==> src/rtl/vga_stream_gen_pkg.sv <==
// Shared stream-word layout and default 640x480@60 timing for every stage
// that produces or consumes the 26-bit RGB stream.
package vga_stream_gen_pkg;

    localparam int unsigned STREAM_W  = 26;
    localparam int unsigned COORD_W   = 10;
    localparam int unsigned MAX_TOTAL = 1024;

    // Stream field positions
    localparam int unsigned ACTIVE_BIT = 0;
    localparam int unsigned VS_BIT     = 1;
    localparam int unsigned HS_BIT     = 2;
    localparam int unsigned YC_LSB     = 3;
    localparam int unsigned YC_MSB     = 12;
    localparam int unsigned XC_LSB     = 13;
    localparam int unsigned XC_MSB     = 22;
    localparam int unsigned R_BIT      = 23;
    localparam int unsigned G_BIT      = 24;
    localparam int unsigned B_BIT      = 25;
    localparam int unsigned RGB_LSB    = 23;
    localparam int unsigned RGB_MSB    = 25;
    // Raw video control group: Active, VS, HS
    localparam int unsigned VGA_LSB    = 0;
    localparam int unsigned VGA_MSB    = 2;

    // Default 640x480@60 timing
    localparam int unsigned DEF_H_ACTIVE = 640;
    localparam int unsigned DEF_H_FP     = 16;
    localparam int unsigned DEF_H_SYNC   = 96;
    localparam int unsigned DEF_H_BP     = 48;
    localparam int unsigned DEF_V_ACTIVE = 480;
    localparam int unsigned DEF_V_FP     = 10;
    localparam int unsigned DEF_V_SYNC   = 2;
    localparam int unsigned DEF_V_BP     = 33;

    typedef logic [COORD_W-1:0] coord_t;
    // One bit wider so window bounds equal to MAX_TOTAL stay representable
    typedef logic [COORD_W:0]   wcoord_t;

    // Assemble one stream word from its fields
    function automatic logic [STREAM_W-1:0] pack_stream(
        input logic [2:0] rgb,
        input coord_t     xc,
        input coord_t     yc,
        input logic       hs,
        input logic       vs,
        input logic       active
    );
        logic [STREAM_W-1:0] w;
        w                   = '0;
        w[RGB_MSB:RGB_LSB]  = rgb;
        w[XC_MSB:XC_LSB]    = xc;
        w[YC_MSB:YC_LSB]    = yc;
        w[HS_BIT]           = hs;
        w[VS_BIT]           = vs;
        w[ACTIVE_BIT]       = active;
        return w;
    endfunction

endpackage

==> src/rtl/vga_stream_gen_sync_counter.sv <==
// Free-running 10-bit timing counter with active and sync window decode.
// Used once per axis; the vertical instance is stepped by the horizontal wrap.
module sync_counter
    import vga_stream_gen_pkg::*;
#(
    parameter int unsigned TOTAL      = DEF_H_ACTIVE + DEF_H_FP + DEF_H_SYNC + DEF_H_BP,
    parameter int unsigned ACT_END    = DEF_H_ACTIVE,
    parameter int unsigned SYNC_START = DEF_H_ACTIVE + DEF_H_FP,
    parameter int unsigned SYNC_END   = DEF_H_ACTIVE + DEF_H_FP + DEF_H_SYNC
) (
    input  logic   clk,
    input  logic   rst,
    input  logic   en,
    output coord_t count,
    output logic   wrap,
    output logic   in_active,
    output logic   in_sync
);

    localparam coord_t  LAST   = coord_t'(TOTAL - 1);
    localparam wcoord_t ACT_W  = wcoord_t'(ACT_END);
    localparam wcoord_t SS_W   = wcoord_t'(SYNC_START);
    localparam wcoord_t SE_W   = wcoord_t'(SYNC_END);

    wcoord_t count_w;

    // Wrap is qualified by the enable so the next stage sees a single strobe
    always_comb begin
        count_w   = {1'b0, count};
        wrap      = en && (count == LAST);
        in_active = (count_w < ACT_W);
        in_sync   = (count_w >= SS_W) && (count_w < SE_W);
    end

    // Count on enable, returning to zero after the last position
    always_ff @(posedge clk or posedge rst) begin
        if (rst) begin
            count <= '0;
        end else if (en) begin
            count <= wrap ? '0 : count + coord_t'(1);
        end
    end

endmodule

==> src/rtl/vga_stream_gen.sv <==
// VGA timing source producing the registered 26-bit RGB stream and a
// frame-start strobe aligned with the (0,0) word.
// Optional build macro: VGA_STREAM_TESTPATTERN_EN (colour bars with a white
// border ring inside the visible area instead of BG_COLOR).
module vga_stream_gen
    import vga_stream_gen_pkg::*;
#(
    parameter int unsigned H_ACTIVE = DEF_H_ACTIVE,
    parameter int unsigned H_FP     = DEF_H_FP,
    parameter int unsigned H_SYNC   = DEF_H_SYNC,
    parameter int unsigned H_BP     = DEF_H_BP,
    parameter int unsigned V_ACTIVE = DEF_V_ACTIVE,
    parameter int unsigned V_FP     = DEF_V_FP,
    parameter int unsigned V_SYNC   = DEF_V_SYNC,
    parameter int unsigned V_BP     = DEF_V_BP,
    parameter bit          HS_POL   = 1'b0,
    parameter bit          VS_POL   = 1'b0,
    parameter logic [2:0]  BG_COLOR = 3'b000
) (
    input  logic                px_clk,
    input  logic                reset,
    output logic [STREAM_W-1:0] RGBStr_o,
    output logic                frame_o
);

    localparam int unsigned H_TOTAL = H_ACTIVE + H_FP + H_SYNC + H_BP;
    localparam int unsigned V_TOTAL = V_ACTIVE + V_FP + V_SYNC + V_BP;

    localparam logic [STREAM_W-1:0] RESET_WORD =
        pack_stream(3'b000, '0, '0, ~HS_POL, ~VS_POL, 1'b0);

    if (H_TOTAL > MAX_TOTAL) begin : g_h_total_check
        $error("vga_stream_gen: H_TOTAL exceeds 1024");
    end
    if (V_TOTAL > MAX_TOTAL) begin : g_v_total_check
        $error("vga_stream_gen: V_TOTAL exceeds 1024");
    end

    coord_t              h_count;
    coord_t              v_count;
    logic                h_wrap;
    logic                v_wrap;
    logic                h_active;
    logic                v_active;
    logic                h_sync;
    logic                v_sync;
    logic                active;
    logic [2:0]          active_rgb;
    logic [2:0]          rgb_next;
    logic [STREAM_W-1:0] word_next;
    logic                at_origin;

    sync_counter #(
        .TOTAL      (H_TOTAL),
        .ACT_END    (H_ACTIVE),
        .SYNC_START (H_ACTIVE + H_FP),
        .SYNC_END   (H_ACTIVE + H_FP + H_SYNC)
    ) u_h_counter (
        .clk       (px_clk),
        .rst       (reset),
        .en        (1'b1),
        .count     (h_count),
        .wrap      (h_wrap),
        .in_active (h_active),
        .in_sync   (h_sync)
    );

    sync_counter #(
        .TOTAL      (V_TOTAL),
        .ACT_END    (V_ACTIVE),
        .SYNC_START (V_ACTIVE + V_FP),
        .SYNC_END   (V_ACTIVE + V_FP + V_SYNC)
    ) u_v_counter (
        .clk       (px_clk),
        .rst       (reset),
        .en        (h_wrap),
        .count     (v_count),
        .wrap      (v_wrap),
        .in_active (v_active),
        .in_sync   (v_sync)
    );

`ifdef VGA_STREAM_TESTPATTERN_EN
    logic ring;

    // Outermost visible row/column is forced white, elsewhere 128-pixel bars
    always_comb begin
        ring       = (h_count == '0) || (h_count == coord_t'(H_ACTIVE - 1)) ||
                     (v_count == '0) || (v_count == coord_t'(V_ACTIVE - 1));
        active_rgb = ring ? 3'b111 : h_count[9:7];
    end
`else
    // Flat background colour during the visible area
    always_comb begin
        active_rgb = BG_COLOR;
    end
`endif

    // Describe the current counter position as the next stream word
    always_comb begin
        active    = h_active && v_active;
        rgb_next  = active ? active_rgb : 3'b000;
        word_next = pack_stream(rgb_next, h_count, v_count,
                                h_sync ? HS_POL : ~HS_POL,
                                v_sync ? VS_POL : ~VS_POL,
                                active);
    end

    // Register the stream word; at_origin flags that the counters now sit at
    // (0,0), so frame_o lands on the same cycle as that word.
    always_ff @(posedge px_clk or posedge reset) begin
        if (reset) begin
            RGBStr_o  <= RESET_WORD;
            frame_o   <= 1'b0;
            at_origin <= 1'b1;
        end else begin
            RGBStr_o  <= word_next;
            frame_o   <= at_origin;
            at_origin <= v_wrap;
        end
    end

endmodule

==> config.mk <==
export PLATFORM = ihp-sg13g2
export DESIGN_NAME = vga_stream_gen
export DESIGN_NICKNAME = d
export VERILOG_FILES = /design/src/rtl/vga_stream_gen_pkg.sv /design/src/rtl/vga_stream_gen_sync_counter.sv /design/src/rtl/vga_stream_gen.sv
export SDC_FILE = /design/constraint.sdc
export NUM_CORES = 1
export LEC_CHECK = 0
export BUFFER_PORTS_ARGS = -buffer_cell sg13g2_buf_2
export CAP_MARGIN = 40
export CORE_MARGIN = 25
export CORE_UTILIZATION = 50
export CTS_BUF_LIST = sg13g2_buf_8
export DETAILED_ROUTE_END_ITERATION = 6
export PLACE_DENSITY = 0.83
export SYNTH_ARGS = -nofsm -noshare
export SYNTH_HDL_FRONTEND = slang
export SYNTH_HIERARCHICAL = 1
export SYNTH_SLANG_ARGS = --single-unit
==> constraint.sdc <==
create_clock -name px_clk -period 1.5 [get_ports px_clk]
set_input_delay 0.15 -clock px_clk [delete_from_list [all_inputs] [get_ports px_clk]]
set_output_delay 0.15 -clock px_clk [all_outputs]
set_load 0.005 [all_outputs]
# Yosys cells after proc, flatten, opt, wreduce, memory -nomap -nowiden
# Index checks and enable logic that the tools add are counted.
# word_totals
register_bits	45
in_bits	2
output_inout_bits	27
wordCells	23
# op_classes
add_sub_neg	2
order_cmp	6
eq_ne	2
n_mux	4
n_reduce_logical	4
# ops
cell	count
10-bit by 1-bit adder with 10-bit output, second input constant	2
10-bit equality test, second input constant	2
10-bit less-than comparator, second input constant	2
10-bit by 9-bit less-than comparator with 1-bit output, second input constant	2
10-bit 2-to-1 mux	2
10-bit greater-or-equal comparator, second input constant	1
10-bit by 9-bit greater-or-equal comparator with 1-bit output, second input constant	1
1-bit logical AND	4
1-bit 2-to-1 mux	2

# Longest topological paths before layout
# depth
depth_word	3
depth_mapped	7
ltp_nobuf	7

# Modules after synthesis
# The synthesis kept the hierarchy.
# by_module_without_submodules
mod	n_inst	cells_per_inst	area_each_um2	seq_area_each_um2
vga_stream_gen	1	36	1297.3	1224.7
sync_counter (u_h_counter)	1	49	910.8	489.9
sync_counter (u_v_counter)	1	51	898.1	489.9

# Least setup slack after synthesis
# No wires, ideal clock.
# synth_timing
path_type	register to register
start	reg u_h_counter.count[5]
end	reg u_v_counter.count[8]
setup_time_ns	0.123
arrival_ns	1.152
required_time_ns	1.377
path_slack_ns	0.225
path_stages_with_launch	8
n_path_buf	0
period_less_slack_ns	1.275
cell_sequence	dfrbpq_1 inv_1 and4_1 and3_1 nand4_1 or2_2 nor3_2 xor2_1
# synth_via
elab_chain_cells	3
# synth_rtl
item	line	text
from (decl)	vga_stream_gen_sync_counter.sv:14	output coord_t count,
from (signal assigned)	vga_stream_gen_sync_counter.sv:40	count <= wrap ? '0 : count + coord_t'(1);
10-bit equality test (*)	vga_stream_gen_sync_counter.sv:30	wrap = en && (count == LAST);
named net h_wrap	vga_stream_gen.sv:41	logic h_wrap;
1-bit logical AND	vga_stream_gen_sync_counter.sv:30	
10-bit 2-to-1 mux	vga_stream_gen_sync_counter.sv:40	
to (signal assigned)	vga_stream_gen_sync_counter.sv:40	
to (decl)	vga_stream_gen_sync_counter.sv:14	
# Mark *: on every way through the listed nets, which the timed path passes. The rest lies on a longest branch.
# A chain may end at the register's enable or synchronous reset.

# Final worst setup path
# layout_timing
start	reg u_h_counter.count[5]
end	reg u_v_counter.count[9]
# Same word-level chain as after synthesis.

==> results.sh <==
export IMPL_syn_inst=136
export IMPL_yosysWarnings=5
export IMPL_io_pins=29
export IMPL_port_buffers=25
export IMPL_postCtsSetupBuffers=0
export IMPL_cts_root_buf="buf_8"
export IMPL_insertedDiodeCount=0
export IMPL_dr_pass1_iters=4
export IMPL_hold_buffers=0
export IMPL_initial_core_util=0.5252
export IMPL_clock_sinks=45
export IMPL_coreArea_mm2=0.005915
export IMPL_slew_headroom=0.9135
export IMPL_syn_avg_cell_area_um2=22.84
export IMPL_p_sw_frac=0.1687
export IMPL_p_int_w=0.002380
export IMPL_drv_slew=0
export IMPL_grt_pass1_wl_um=7848
export IMPL_antenna_found_initial=0
export IMPL_vias=1086
export IMPL_yosys_register_bits=45
export IMPL_peakVddDrop_v=0.005494
export IMPL_status="finished clean"
export IMPL_path_clk_slew_ns=0.03
export IMPL_fin_crit_sh=0.8731
export IMPL_final_core_util=0.6169
export IMPL_cts_resized=0
export IMPL_routed_wl_um=4961
export IMPL_gp_congestion=0.4910
export IMPL_synthFlopType="dfrbpq_1"
export IMPL_synth_distinct_cells=24
export IMPL_cp_required_ns=1.55
export IMPL_clock_path_buffers=2
export IMPL_drc=0
export IMPL_die_w_um=128.8
export IMPL_period_needed_ns=1.310
export IMPL_powerDensity_mw_per_mm2=784.7
export IMPL_end_kind="flip-flop"
export IMPL_p_sw_w=0.0004830
export IMPL_hpwl_um=3658
export IMPL_ys_seq_area_frac=0.7097
export IMPL_power_total_w=0.002863
export IMPL_fmax_mhz=763.5
export IMPL_htree_num_levels=3
export IMPL_pwr_share_comb=0.069
export IMPL_setup_tns_final_ns=0
export IMPL_grt_ovfl_total=0
export IMPL_pwr_share_seq=0.675
export IMPL_p_clk_frac=0.256
export IMPL_hold_class="flip-flop to flip-flop"
export IMPL_setup_violations_final=0
export IMPL_mostFrequentLayoutCell="dfrbpq_1"
export IMPL_clkLatencyLatePin_ns=0.17
export IMPL_syn_to_final_growth_pct=17.46
export IMPL_final_cell_mix="dfrbpq_1, buf_2, inv_1, nor2_1, xnor2_1"
export IMPL_drv_fanout=0
export IMPL_grt_pass1_vias=1153
export IMPL_rsz0062_at_grt="false"
export IMPL_nWellTaps=0
export IMPL_layout_drive_gt1_share=0.2108
export IMPL_leakage_nw=164.7
export IMPL_vias_per_cell=5.870
export IMPL_grt_max_degree=9
export IMPL_path_class="flip-flop to flip-flop"
export IMPL_tightest_slew_ns=0.2169
export IMPL_wl_per_cell_um=26.82
export IMPL_drt_initial_drc_count=74
export IMPL_syn_area_mm2=0.003106
export IMPL_tritoncts="built"
export IMPL_die_area_mm2=0.01659
export IMPL_fin_ws_ns=0.1903
export IMPL_crit_arrival_ns=1.36
export IMPL_dpl_worst_slack_ns=0.2289
export IMPL_rows=20
export IMPL_worstPathMaxFanout=8
export IMPL_fin_skew_ns=0.004116
export IMPL_hold_viol_final=0
export IMPL_die_h_um=128.8
export IMPL_grt_total_usage=0.04469
export IMPL_cts_made_buffers=9
export IMPL_maxCapViolations=0
export IMPL_layout_nets=186
export IMPL_cp_start_kind="flip-flop"
export IMPL_drt_antenna_violating_nets=0
## path summary, 6_finish.rpt
kind,startpoint,endpoint,slack [ns],cells after the start
max,u_h_counter/count[5],u_v_counter/count[9],0.19,8
min reg2reg,at_origin,frame_o,0.23,1
max reg2reg,u_h_counter/count[5],u_v_counter/count[9],0.19,8
min,at_origin,frame_o,0.23,1
max in group asynchronous,reset,RGBStr_o[9],0.85,3
min in group asynchronous,reset,u_v_counter/count[1],0.27,2
## cell families (layout without fill, tap and decap cells)
kind of cell | after synthesis | in the layout | share of synthesized area
mux | 1 | 1 | 0.006425
buf+inv | 16 | 58 | 0.03037
flops | 45 | 45 | 0.7097
other cells | 2 | 9 | 0.004673
compound gates | 3 | 3 | 0.008762
simple gates | 52 | 52 | 0.1606
xor+xnor | 17 | 17 | 0.07944
## power by group through the flow
stage	clock network [W]	logic, W	registers (W)
2_1_floorplan	0	0.0000917	0.00192
3_3_place_gp	0	0.000191	0.00193
3_5_place_dp	0	0.000203	0.00193
4_1_cts	0.000742	0.000205	0.00193
5_1_grt	0.000790	0.000226	0.00195
6_report	0.000732	0.000197	0.00193
## stage by stage
stage	instances	area, um^2	hold WS (ns)
2_1_floorplan	143	3157	0.2027
3_5_place_dp	173	3420	0.2260
3_3_place_gp	173	3420	0.2133
4_1_cts	185	3649	0.2353
5_1_grt	185	3649	0.2418
6_report	185	3649	0.2293
## registers in the layout (all words and copies together) (netlist names)
register           flops
RGBStr_o              23
at_origin              1
frame_o                1
u_h_counter/count     10
u_v_counter/count     10
## synthesized netlist by cell type (3+ instances only)
cell type,number,share of area
nor4_1,3,0.011
buf_1,4,0.0093
nand4_1,6,0.021
nand3_1,3,0.0088
inv_1,12,0.021
xnor2_1,12,0.056
nand2_1,10,0.023
xor2_1,5,0.023
nor2_1,12,0.028
nor3_1,3,0.0088
nand2b_1,3,0.0088
dfrbpq_1,45,0.71
and3_1,3,0.012
## critical path: stages, from the launching register on
cell and delay, ns:
dfrbpq_1 0.25, inv_1 0.06, and4_1 0.17, and3_1 0.16, nand4_1 0.14, buf_1 0.12
nor3_1 0.13, xnor2_1 0.12, nor2_1 0.05
## area by class of cell
class                           count  area (um^2)
Clock inverter                      3        16.33
Tie cell                            9        65.32
Clock buffer                        9        212.3
Fill cell                         281         2266
Multi-Input combinational cell     73        792.9
Inverter                           12        65.32
Sequential cell                    45         2205
Timing Repair Buffer               34        292.1
## routing by layer
layer / vias up / global-route usage / wire length, um
Metal5: - / 0 / 1
Metal4: 2 / 0 / 140
Metal3: 27 / 0.05488 / 1836
Metal2: 486 / 0.1335 / 2983
Metal1: 571 / - / -
Note: power is estimated with default switching activity, not from simulation.
